$ cat src/rtl/barrel_demux.sv
// barrel_demux: routes a stream of words to one of NCH channels selected per word.
// A two-entry buffer (output register plus skid register) gives full throughput while
// keeping in_ready a pure function of state. Words with an out-of-range select code
// are swallowed, counted and flagged.
module barrel_demux #(
  parameter int unsigned WIDTH = 64,
  parameter int unsigned NCH   = 10
) (
  input  logic             clk,
  input  logic             rst_n,
  input  logic             in_valid,
  output logic             in_ready,
  input  logic [WIDTH-1:0] in_data,
  input  logic [3:0]       in_sel,
  output logic [NCH-1:0]   out_valid,
  input  logic [NCH-1:0]   out_ready,
  output logic [WIDTH-1:0] out_data,
  output logic             sel_err,
  output logic [7:0]       drop_cnt
);

  typedef enum logic [1:0] {
    StEmpty,
    StFull,
    StSkid
  } state_e;

  state_e             state_q, state_d;
  logic [WIDTH-1:0]   out_data_q, out_data_d;
  logic [3:0]         out_sel_q, out_sel_d;
  logic [WIDTH-1:0]   skid_data_q, skid_data_d;
  logic [3:0]         skid_sel_q, skid_sel_d;
  logic               sel_err_q, sel_err_d;
  logic [7:0]         drop_cnt_q, drop_cnt_d;

  logic in_fire;
  logic sel_ok;
  logic in_ok;
  logic in_bad;
  logic out_fire;

  // Handshake decode; out_valid is one-hot so masking with out_ready ignores other channels.
  always_comb begin
    in_ready = (state_q != StSkid);
    in_fire  = in_valid && in_ready;
    sel_ok   = (32'(in_sel) < NCH);
    in_ok    = in_fire && sel_ok;
    in_bad   = in_fire && !sel_ok;
    out_fire = |(out_valid & out_ready);
  end

  // One-hot channel decode of the output register.
  always_comb begin
    out_valid = '0;
    for (int unsigned k = 0; k < NCH; k++) begin
      out_valid[k] = (state_q != StEmpty) && (32'(out_sel_q) == k);
    end
  end

  // Buffer state machine: next state and register loads.
  always_comb begin
    state_d     = state_q;
    out_data_d  = out_data_q;
    out_sel_d   = out_sel_q;
    skid_data_d = skid_data_q;
    skid_sel_d  = skid_sel_q;
    unique case (state_q)
      StEmpty: begin
        if (in_ok) begin
          out_data_d = in_data;
          out_sel_d  = in_sel;
          state_d    = StFull;
        end
      end
      StFull: begin
        if (out_fire && in_ok) begin
          // Replace in place: no bubble between consecutive words.
          out_data_d = in_data;
          out_sel_d  = in_sel;
        end else if (out_fire) begin
          state_d = StEmpty;
        end else if (in_ok) begin
          skid_data_d = in_data;
          skid_sel_d  = in_sel;
          state_d     = StSkid;
        end
      end
      StSkid: begin
        // in_ready is low here, so only the drain event matters.
        if (out_fire) begin
          out_data_d = skid_data_q;
          out_sel_d  = skid_sel_q;
          state_d    = StFull;
        end
      end
      default: state_d = StEmpty;
    endcase
  end

  // Invalid-select bookkeeping: sticky flag and saturating drop counter.
  always_comb begin
    sel_err_d  = sel_err_q;
    drop_cnt_d = drop_cnt_q;
    if (in_bad) begin
      sel_err_d = 1'b1;
      if (drop_cnt_q != 8'hFF) begin
        drop_cnt_d = drop_cnt_q + 8'd1;
      end
    end
  end

  // State and data registers with synchronous active-low reset.
  always_ff @(posedge clk) begin
    if (!rst_n) begin
      state_q     <= StEmpty;
      out_data_q  <= '0;
      out_sel_q   <= '0;
      skid_data_q <= '0;
      skid_sel_q  <= '0;
      sel_err_q   <= 1'b0;
      drop_cnt_q  <= '0;
    end else begin
      state_q     <= state_d;
      out_data_q  <= out_data_d;
      out_sel_q   <= out_sel_d;
      skid_data_q <= skid_data_d;
      skid_sel_q  <= skid_sel_d;
      sel_err_q   <= sel_err_d;
      drop_cnt_q  <= drop_cnt_d;
    end
  end

  // out_data holds the last offered word, including while empty.
  always_comb begin
    out_data = out_data_q;
    sel_err  = sel_err_q;
    drop_cnt = drop_cnt_q;
  end

endmodule

$ cat config.mk
export PLATFORM = asap7
export DESIGN_NAME = barrel_demux
export DESIGN_NICKNAME = d
export VERILOG_FILES = /design/src/rtl/barrel_demux.sv
export SDC_FILE = /design/constraint.sdc
export NUM_CORES = 1
export LEC_CHECK = 0
export BUFFER_PORTS_ARGS = -buffer_cell BUFx2_ASAP7_75t_R
export CORE_MARGIN = 1
export CORE_UTILIZATION = 56
export CORNER = WC
export DETAILED_ROUTE_END_ITERATION = 10
export PLACE_DENSITY = 0.82
export SYNTH_ARGS = -nofsm -noshare
export SYNTH_HDL_FRONTEND = slang
export SYNTH_SLANG_ARGS = --single-unit
$ cat constraint.sdc
# times in ps, capacitances in fF
create_clock -name clk -period 610 [get_ports clk]
set_input_delay 61 -clock clk [delete_from_list [all_inputs] [get_ports clk]]
set_output_delay 61 -clock clk [all_outputs]
set_load 5 [all_outputs]
# --- Word-level counts from Yosys, hierarchy flattened ---
# Cells that the tools add are included.
totals:
  regBits: 147
  elab_cells: 68
  output_inout_bits: 84
classes:
  n_mux: 14
  n_addsub: 1
  n_eq_ne: 18
  n_reduce_logical: 24
  bitwise: 3
  order_cmp: 1
op_table:
  columns: ["op", "count"]
  rows:
  - ["$mux 64", 3]
  - ["$pmux 64 s3", 1]
  - ["$eq 4x3->1 const B", 4]
  - ["$logic_and 1x1->1", 14]
  - ["$mux 4", 3]
  - ["$pmux 4 s3", 1]
  - ["$reduce_and 4->1", 3]
  - ["$and 10x10->10", 1]
  - ["$mux 2", 5]
  - ["$ne 2x2->1 const B", 5]
  - ["$reduce_or 10->1", 1]
  - ["$add 8x1->8 const B", 1]
  - ["$eq 4x2->1 const B", 2]
  - ["$eq 4x4->1 const B", 2]
  - ["$ne 8x8->1 const B", 1]
  - ["$pmux 2 s3", 1]
  - ["$eq 4x1->1 const B", 1]
  - ["$logic_not 4->1", 1]
  - ["$lt 4x4->1 const B", 1]
  - ["$ne 3x3->1 const B", 1]
  - ["$reduce_bool 3->1", 1]
  - ["$eq 2x1->1 const B", 1]
  - ["$eq 2x2->1 const B", 1]
  - ["$logic_not 2->1", 1]
  - ["other kinds (4)", 5]

# --- Depth between registers and ports, before layout ---
# Gate-level depths: netlist of run 1.
depth:
  word_depth: 7
  mapped_depth: 10
  mapped_depth_nobuf: 7

# --- Least setup slack after synthesis of run 1 ---
# Ideal clock, no wire load.
synth_timing:
  kind: "register to register"
  start: "reg state_q[1]"
  end: "reg skid_data_q[62]"
  arrival_time_ps: 572.8
  stages_incl_launch_ff: 11
  required_ps: 582.4
  path_slack_ps: 9.6
  setup_time_ps: 27.6
  n_path_buf: 3
  synth_period_minus_slack_ps: 600.4
  path_cell_list: "DFFHQNx1 -> AOI211x1 -> AND2x2 -> AO32x1 -> OR4x1 -> OR4x1 -> BUFx6f -> BUFx3 -> NAND2x1 -> OA211x2 -> BUFx2"
synth_via:
  elab_chain_cells: 7
  elab_cells_between_ends: 21
synth_rtl:
  columns: ["element", "line", "text"]
  rows:
  - ["start: declaration", "28", "state_e state_q, state_d;"]
  - ["start signal: assignment", "115", "state_q <= StEmpty;"]
  - ["start signal: assignment", "123", "state_q <= state_d;"]
  - ["$reduce_bool 2->1 (*)", "56", "out_valid[k] = (state_q != StEmpty) && (32'(out_sel_q) == k);"]
  - ["$logic_and 1x1->1 (*)", "56", null]
  - ["via out_valid[3]", "15", "output logic [NCH-1:0] out_valid,"]
  - ["$and 10x10->10 (*)", "49", "out_fire = |(out_valid & out_ready);"]
  - ["$reduce_or 10->1 (*)", "49", null]
  - ["$logic_and 1x1->1", "76", "if (out_fire && in_ok) begin"]
  - ["$not 1->1 (no source line)", null, null]
  - ["$reduce_and 4->1 (no source line) (*)", null, null]
  - ["end signal: assignment", "126", "skid_data_q <= skid_data_d;"]
  - ["end: declaration", "31", "logic [WIDTH-1:0] skid_data_q, skid_data_d;"]
# The timed path passes the listed nets; every way through them passes the cells marked *.
# A chain may end at the register's enable or synchronous reset.

# --- Worst setup path after layout of run 1 ---
layout_timing:
  start: "reg state_q[1]"
  end: "reg skid_data_q[56]"
layout_via:
  elab_chain_cells: 7
  elab_cells_between_ends: 21
layout_rtl:
  columns: ["element", "line"]
  rows:
  - ["$reduce_bool 2->1", "56"]
  - ["$logic_and 1x1->1", "56"]
  - ["$and 10x10->10", "49"]
  - ["$reduce_or 10->1", "49"]
  - ["$logic_and 1x1->1", "76"]
  - ["$not 1->1 (no source line)", null]
  - ["$reduce_and 4->1 (no source line) (*)", null]
# Mark *: on every way between the ends. The rest lies on a longest branch, timed or not.

==> impl_metrics.env, run 1 <==
export IMPL_grt_pass1_wl_um=3440
export IMPL_worstSetupPathType="flop to flop"
export IMPL_numPlacedInstances=994
export IMPL_die_y_um=15.7
export IMPL_dp_hpwl_um=1360
export IMPL_post_route_period_util_pct=96.7
export IMPL_cts_sinks=147
export IMPL_crit_path_top_delay_cell="DFFHQNx1"
export IMPL_cts_buffer_depth=2
export IMPL_io_pin_count=165
export IMPL_max_slew_margin_pct=26.4
export IMPL_path_clk_slew_ps=24
export IMPL_start_kind="flop"
export IMPL_clock_skew_ps=7.39
export IMPL_gp_congestion=0.576
export IMPL_async_reset_ff_share_pct=0
export IMPL_power_total_uw=663
export IMPL_synth_xor_area_share_pct=0.152
export IMPL_cts_setup_buffers=0
export IMPL_cp_depth=8
export IMPL_yosysTopAreaCell="DFFHQNx1"
export IMPL_finalHoldViolCount=0
export IMPL_num_rows=50
export IMPL_crit_reg2reg_launch="state_q[1]"
export IMPL_initial_core_util_pct=57.2
export IMPL_fin_crit_ps=590
export IMPL_synth_cell_types=26
export IMPL_drt_m2_wl_um=832
export IMPL_grt_pass1_vias=7317
export IMPL_crit_path_end_kind="flop"
export IMPL_final_max_slew_viol_count=0
export IMPL_ys_ff_latch=147
export IMPL_antenna_cells=0
export IMPL_portBuffers=164
export IMPL_max_stage_delay_ps=99
export IMPL_die_w_um=15.7
export IMPL_ys_warnings_count=1
export IMPL_root_buffer="BUFx4"
export IMPL_synthCells=849
export IMPL_wl_per_cell_um=1.96
export IMPL_place_area_um2=111
export IMPL_max_cap_viol_count=0
export IMPL_vias_per_cell=7.32
export IMPL_top_layer="M5"
export IMPL_n_fill_cell=947
export IMPL_syn_to_final_growth_pct=15.8
export IMPL_setup_viol=0
export IMPL_grt_max_degree=111
export IMPL_grt_usage_pct=10.5
export IMPL_worst_path_max_fanout=39
export IMPL_gr_total_overflow=0
export IMPL_worstSetupEndpoint="skid_data_q[56]"
export IMPL_finalInstanceArea_um2=122
export IMPL_irDropWorstVdd_uv=2380
export IMPL_yosys_area_top_type_share_pct=40.6
export IMPL_ys_flop_type="DFFHQNx1"
export IMPL_fin_nets=1062
export IMPL_hold_path_class="primary input to flop"
export IMPL_path_cells="AOI211x1 -> AND2x2 -> AO32x1 -> OR4x1 -> OR4x1 -> BUFx5 -> NAND2x1 -> OA211x2"
export IMPL_synth_area_leaders="DFFHQNx1 41%, OA211x2 15%, NAND2x1 12%"
export IMPL_drt_iter0_drc=322
export IMPL_arrival_ps=689
export IMPL_cts_tree="built"
export IMPL_cp_data_required_time_ps=709
export IMPL_cp_num_buf_inv=1
export IMPL_wl_um=2140
export IMPL_synth_area_um2=106
export IMPL_fmaxAchievable_mhz=1690
export IMPL_startpoint="state_q[1]"
export IMPL_seq_area_frac_synth_pct=40.6
export IMPL_p_leak_uw=1.60
export IMPL_synth_fa_ha_area_share_pct=0
export IMPL_dieArea_um2=247
export IMPL_first_pass_iters=4
export IMPL_cts_max_level=4
export IMPL_dr_wl_m4_um=240
export IMPL_worstSkewPairLatency_ps=123
export IMPL_yosys_area_share_simple_pct=22.3
export IMPL_ant_nets=0
export IMPL_fin_cells=1094
export IMPL_avgSynthCellArea_um2=0.124
export IMPL_status="complete, no violations"
export IMPL_power_density_mw_per_mm2=5420
export IMPL_synth_comb_area_leader="compound AO/OA/AOI/OAI gates"
export IMPL_final_layout_size_suffix_gt1_share_pct=44.8
export IMPL_cts_made_buffers=17
export IMPL_crit_top_cell="OR4x1"
export IMPL_critical_path_top_delay_family="simple AND/OR/NAND/NOR gates"
export IMPL_utilization_pct=66.3
export IMPL_synth_compound_gate_area_share_pct=22.6
export IMPL_worst_slew_pin_slew_ps=235
export IMPL_drc_errors=0
export IMPL_vias=8005
export IMPL_m3WireLength_um=969
export IMPL_syn_num_nets=930
export IMPL_rrSetupSlack_ps=20
export IMPL_r2r_end="skid_data_q[56]"
export IMPL_rsz0062_at_grt="false"
export IMPL_coreArea_um2=184
export IMPL_r2r_cells=8
export IMPL_final_setup_tns_ps=0
## worst min-delay path by stage
stage	startpoint	to	slack, ps	depth (start not counted)
floorplan	drop_cnt[7]	drop_cnt[7]	81	1
global placement	drop_cnt[7]	drop_cnt[7]	87	1
detailed placement	drop_cnt[7]	drop_cnt[7]	85	1
CTS	in_data[12]	skid_data_q[12]	12	3
global route	in_data[30]	skid_data_q[30]	8	3
finish	in_data[8]	skid_data_q[8]	16	3
## per-layer routing
metal | GRT usage [%] | vias to the layer above
M1 | - | 3138
M2 | 25.2 | 4234
M3 | 19.3 | 526
M4 | 3.10 | 107
M5 | 3.73 | 0
M6 | 0 | 0
M7 | 0 | -
## registers in the layout (all words and copies together), names as in the netlist
register / cells
drop_cnt: 8
out_data: 64
out_sel_q: 4
sel_err: 1
skid_data_q: 64
skid_sel_q: 4
state_q: 2
## tightest hold or removal path, stage by stage
cell and delay (ps):
BUFx2 23, BUFx2 28, OA211x2 46
## power breakdown
| part | internal [uW] | switching (uW) |
|---|---|---|
| registers | 263 | 10.7 |
| clock network | 143 | 90.0 |
| logic | 66.8 | 87.8 |
## synthesized netlist by cell type, drive strengths merged, types with 2 or more instances
cell type    n
AOI21        2
DFFHQN     147
INV         83
NOR2         2
AND3        14
OR3          4
AND2        12
AO32         3
AND4        69
OR4          5
OAI21        3
OA211      138
NAND2      144
OR2          2
BUF        143
OA21         2
OR5          2
AO21        69
## layout by cell type (no fill, tap or decap), types with 7 or more instances in the layout
cell / netlist / final
BUFx2: 95 / 240
DFFHQNx1: 147 / 147
NAND2x1: 144 / 144
OA211x2: 138 / 138
INVx1: 83 / 83
AND4x1: 69 / 69
AO21x1: 69 / 69
BUFx10: 0 / 19
AND3x1: 14 / 14
AND2x2: 12 / 12
BUFx3: 40 / 7
## metrics by stage
stage	setup WS (ps)	hold WS [ps]
finish	20.0	15.6
floorplan	9.63	80.8
detailed placement	27.6	84.9
global placement	41.1	87.0
global route	0.733	8.34
CTS	20.4	12.0
## cell type report
class | count | area [um2] | share of cell area (%)
Clock inverter | 7 | 0.831 | 0.680
Timing Repair Buffer | 256 | 19.4 | 15.8
Multi-Input combinational cell | 476 | 47.5 | 38.8
Tap cell | 100 | 2.92 | 2.38
Inverter | 83 | 3.63 | 2.97
Sequential cell | 147 | 42.9 | 35.1
Clock buffer | 25 | 5.16 | 4.22
## kinds of logic after synthesis
group / Yosys count
and+or+nand+nor: 255
xor gates and xnor gates: 1
buffers and inverters: 226
AOI/OAI and AO/OA: 220
DFF: 147
## repair_timing
item | CTS | global route
resized for setup | 1 | 0
endpoints found under the hold margin | 68 | 0
hold buffers | 68 | 0
endpoints found under the setup margin | 1 | 0
(Power assumes the default switching activity.)
==> run 2, diff against run 1 <==
CAP_MARGIN = 10   (was default)
SETUP_SLACK_MARGIN = 30.0   (was default)
==> run 2 against run 1 <==
- global-route usage shrank 0.14 points
- core utilization down 0.50 points
- sequential share of layout area up 0.27 points
- via count shrank 0.71%
- wire length down 0.84%
- combinational power about the same
- register-to-register slack better by 15 ps
- largest cell class unchanged
- count of clock-buffer cells in the layout rose by 2
- largest power group unchanged
- cell area decreased by 0.75%
- flip-flop and latch count is the same
- total power shrank 2.0%
- maximum frequency rose by 2.6%
==> impl_metrics.env, run 2 (synthesis results as in run 1) <==
export IMPL_status="complete, no violations"
export IMPL_worst_path_max_fanout=67
export IMPL_drt_m2_wl_um=808
export IMPL_power_density_mw_per_mm2=5350
export IMPL_ant_nets=0
export IMPL_start_kind="flop"
export IMPL_dieArea_um2=247
export IMPL_grt_pass1_wl_um=3360
export IMPL_m3WireLength_um=979
export IMPL_path_cells="AOI211x1 -> AND2x4 -> AO32x1 -> OR4x1 -> OR4x1 -> BUFx10 -> NAND2x1 -> OA211x2"
export IMPL_critical_path_top_delay_family="simple AND/OR/NAND/NOR gates"
export IMPL_arrival_ps=673
export IMPL_cp_num_buf_inv=1
export IMPL_layout_common_cells="239 x BUFx2, 147 x DFFHQNx1, 144 x NAND2x1"
export IMPL_crit_path_end_kind="flop"
export IMPL_cp_data_required_time_ps=708
export IMPL_crit_path_top_delay_cell="DFFHQNx1"
export IMPL_die_w_um=15.7
export IMPL_cts_sinks=147
export IMPL_coreArea_um2=184
export IMPL_cts_tree="built"
export IMPL_gp_congestion=0.550
export IMPL_finalHoldViolCount=0
export IMPL_grt_max_degree=111
export IMPL_dp_hpwl_um=1340
export IMPL_final_layout_size_suffix_gt1_share_pct=44.5
export IMPL_io_pin_count=165
export IMPL_final_setup_tns_ps=0
export IMPL_num_rows=50
export IMPL_irDropWorstVdd_uv=1880
export IMPL_cts_made_buffers=17
export IMPL_cts_buffer_depth=2
export IMPL_gr_total_overflow=0
export IMPL_first_pass_iters=4
export IMPL_clock_skew_ps=7.65
export IMPL_max_slew_margin_pct=19.1
export IMPL_crit_reg2reg_launch="state_q[0]"
export IMPL_vias=7948
export IMPL_fin_crit_ps=575
export IMPL_worstSetupPathType="flop to flop"
export IMPL_multiInputGateArea_um2=47.6
export IMPL_worst_slew_pin_slew_ps=259
export IMPL_worstSkewPairLatency_ps=123
export IMPL_drc_errors=0
export IMPL_hold_path_class="primary input to flop"
export IMPL_wl_um=2120
export IMPL_cts_max_level=4
export IMPL_initial_core_util_pct=57.2
export IMPL_root_buffer="BUFx4"
export IMPL_startpoint="state_q[0]"
export IMPL_rsz0062_at_grt="true"
export IMPL_final_max_slew_viol_count=0
export IMPL_p_leak_uw=1.59
export IMPL_vias_per_cell=7.31
export IMPL_grt_pass1_vias=7140
export IMPL_fin_nets=1057
export IMPL_fmaxAchievable_mhz=1740
export IMPL_n_fill_cell=885
export IMPL_syn_to_final_growth_pct=15.0
export IMPL_max_stage_delay_ps=91
export IMPL_wl_per_cell_um=1.95
export IMPL_path_clk_slew_ps=24
export IMPL_min_from="in_data[62]"
export IMPL_mostFrequentLayoutCell="BUFx2"
export IMPL_drt_iter0_drc=250
export IMPL_die_y_um=15.7
export IMPL_grt_usage_pct=10.3
export IMPL_ff_latch_area_um2=42.9
export IMPL_portBuffers=164
export IMPL_setup_viol=0
export IMPL_fin_cells=1088
export IMPL_max_cap_viol_count=0
export IMPL_dr_wl_m4_um=228
export IMPL_antenna_cells=0
export IMPL_crit_top_cell="OR4x1"
export IMPL_numPlacedInstances=988
export IMPL_post_route_period_util_pct=94.3
[run 2: cell types whose count changed in the layout (fill, tap and decap cells not counted), sizes merged]
cell / delta
CKINVDC: -1
INV: -2
BUF: -3
[run 2: worst min-delay path: cells and delay by family]
family | cells | cell delay [ps]
AO/OA/AOI/OAI | 1 | 47
buffers and inverters | 2 | 50
[run 2: stage by stage]
| step | utilization (%) | instance area (um2) | total power (uW) | hold slack [ps] | worst slack [ps] |
|---|---|---|---|---|---|
| finish | 65.8 | 121 | 650 | 14.8 | 35.1 |
| global route | 65.8 | 121 | 667 | 5.85 | 23.7 |
| CTS | 65.7 | 121 | 651 | 9.73 | 24.9 |
| detailed placement | 60.0 | 111 | 429 | 85.7 | 22.7 |
| global placement | 60.0 | 111 | 428 | 83.9 | 33.2 |
| floorplan | - | 106 | 407 | 80.8 | 31.1 |
[run 2: final timing paths]
path,end,slack [ps],cells after the start
setup / recovery,skid_data_q[55],35,8
hold / removal,skid_data_q[62],15,3
setup reg to reg,skid_data_q[55],35,8
hold reg to reg,drop_cnt[7],87,1
[run 2: power breakdown]
part | switching [uW] | internal [uW] | total [uW]
Clock | 84.6 | 137 | 221
Combinational | 87.2 | 65.8 | 154
Sequential | 10.7 | 263 | 274
Total | 183 | 466 | 650
[run 2: metal layers]
metal | vias up | part of all wire [%] | track usage, %
M1 | 3127 | - | -
M2 | 4224 | 38 | 23.8
M3 | 484 | 46 | 19.6
M4 | 113 | 11 | 3.15
M5 | 0 | 5.1 | 4.15
M6 | 0 | 0 | 0
M7 | - | 0 | 0
[run 2: area by class of cell]
class	instances	share of cell area (%)
Clock buffer	27	4.22
Clock inverter	4	0.288
Inverter	83	3.00
Multi-Input combinational cell	476	39.2
Sequential cell	147	35.3
Tap cell	100	2.40
Timing Repair Buffer	251	15.6
[run 2: what timing repair did]
action	CTS	global route
setup endpoints to repair	20	66
setup buffers	0	1
resized for setup	4	4
hold buffers	68	0
endpoints found under the hold margin	68	0
==> run 3, diff against run 2 <==
CORE_UTILIZATION = 55   (was 56)
PLACE_DENSITY = 0.81   (was 0.82)
==> run 3 against run 2 <==
- global-route usage fell by 0.16 points
- non-clock buffer count rose by 8
- clock skew rose by 0.28 ps
- flip-flop and latch count did not move
- combinational power barely moved
- via count fell by 0.79%
- register-to-register slack improved by 12 ps
- count of clock-buffer cells in the layout rose by 1
- wire length fell by 1.6%
- critical path depth rose by 1
- core utilization fell by 1.5 points
==> impl_metrics.env, run 3 (synthesis results as in run 1) <==
export IMPL_status="complete, no violations"
export IMPL_setup_viol=0
export IMPL_worstSkewPairLatency_ps=122
export IMPL_finalHoldViolCount=0
export IMPL_path_clk_slew_ps=23
export IMPL_grt_pass1_wl_um=3350
export IMPL_crit_path_end_kind="flop"
export IMPL_vias=7885
export IMPL_final_setup_tns_ps=0
export IMPL_drt_iter0_drc=206
export IMPL_utilization_pct=64.3
export IMPL_fin_nets=1065
export IMPL_cts_tree="built"
export IMPL_cts_made_buffers=17
export IMPL_p_leak_uw=1.62
export IMPL_power_density_mw_per_mm2=5310
export IMPL_grt_use_m2_pct=23.6
export IMPL_max_slew_margin_pct=22.2
export IMPL_syn_to_final_growth_pct=15.9
export IMPL_clock_skew_ps=7.93
export IMPL_drc_errors=0
export IMPL_fin_crit_ps=563
export IMPL_fmaxAchievable_mhz=1780
export IMPL_ant_nets=0
export IMPL_arrival_ps=662
export IMPL_cts_max_level=4
export IMPL_post_route_period_util_pct=92.3
export IMPL_start_kind="flop"
export IMPL_portBuffers=164
export IMPL_fin_cells=1099
export IMPL_num_rows=51
export IMPL_dp_hpwl_um=1360
export IMPL_grt_pass1_vias=7194
export IMPL_vias_per_cell=7.17
export IMPL_die_y_um=15.9
export IMPL_gp_congestion=0.554
export IMPL_coreArea_um2=190
export IMPL_mostFrequentLayoutCell="BUFx2"
export IMPL_irDropWorstVdd_uv=2560
export IMPL_die_w_um=15.9
export IMPL_initial_core_util_pct=55.5
export IMPL_wl_um=2090
export IMPL_cts_buffer_depth=2
export IMPL_worst_path_max_fanout=33
export IMPL_gr_total_overflow=0
export IMPL_finalInstanceArea_um2=122
export IMPL_grt_usage_pct=10.2
export IMPL_dieArea_um2=251
export IMPL_grt_use_m3_pct=19.0
export IMPL_first_pass_iters=4
export IMPL_worstSetupPathType="flop to flop"
export IMPL_worst_slew_pin_slew_ps=249
export IMPL_place_area_um2=112
export IMPL_hold_path_class="primary input to flop"
export IMPL_grtUsagem4_pct=3.99
export IMPL_grt_max_degree=127
export IMPL_final_layout_size_suffix_gt1_share_pct=45.0
export IMPL_cp_data_required_time_ps=709
export IMPL_antenna_cells=0
export IMPL_root_buffer="BUFx4"
export IMPL_cts_sinks=147
export IMPL_layout_common_cells="242 x BUFx2, 147 x DFFHQNx1, 144 x NAND2x1"
export IMPL_io_pin_count=165
export IMPL_rsz0062_at_grt="true"
export IMPL_final_max_slew_viol_count=0
export IMPL_max_cap_viol_count=0
export IMPL_grt_busiest_layer="M2"
export IMPL_numPlacedInstances=998
export IMPL_wl_per_cell_um=1.90
[run 3: layer usage]
metal	routed length, um	up-vias	share of wire [%]
M7	0	-	0
M3	957	478	46
M4	233	108	11
M6	0	0	0
M5	97	2	4.6
M1	-	3144	-
M2	801	4153	38
[run 3: metrics by stage]
| stage | hold slack (ps) | power [uW] | setup slack (ps) |
|---|---|---|---|
| floorplan | 80.8 | 407 | 31.1 |
| global placement | 86.5 | 429 | 44.6 |
| detailed placement | 86.4 | 430 | 33.7 |
| CTS | 12.5 | 651 | 31.3 |
| global route | 8.74 | 667 | 25.8 |
| finish | 15.3 | 650 | 47.0 |
[run 3: cell type report]
| type | instances | area, um2 |
|---|---|---|
| Timing Repair Buffer | 259 | 19.8 |
| Fill cell | 962 | 68.0 |
| Sequential cell | 147 | 42.9 |
| Clock buffer | 28 | 5.15 |
| Multi-Input combinational cell | 476 | 47.6 |
| Clock inverter | 4 | 0.335 |
| Tap cell | 102 | 2.97 |
| Inverter | 83 | 3.63 |
[run 3: final timing paths]
| kind | start | end | slack [ps] | cells past startpoint |
|---|---|---|---|---|
| worst max register to register | out_sel_q[2] | out_data[14] | 47 | 9 |
| worst min-delay path | in_valid | sel_err | 15 | 4 |
| worst min register to register | drop_cnt[7] | drop_cnt[7] | 88 | 1 |
| worst max-delay path | out_sel_q[2] | out_data[14] | 47 | 9 |
[run 3: worst max-delay path, cell delays in order (launching register included)]
cell	delay, ps
DFFHQNx1	105
AND2x2	59
AND2x4	34
AO32x1	43
OR4x1	57
BUFx2	42
OAI21x1	35
BUFx5	72
AND4x1	58
AO21x1	27
[run 3: where the power goes]
| group | total (uW) | switching, uW | leakage (uW) | internal [uW] |
|---|---|---|---|---|
| combinational | 155 | 87.0 | 1.12 | 66.5 |
| sequential | 275 | 11.0 | 0.385 | 263 |
| clock | 221 | 84.9 | 0.109 | 136 |
| total | 650 | 183 | 1.62 | 465 |
[run 3: what timing repair did]
item,4_1_cts,5_1_grt
gates resized for setup,3,9
hold buffers,68,0
endpoints found under the hold margin,68,0
setup endpoints to repair,1,120
pin swaps,0,0
setup buffers,0,1
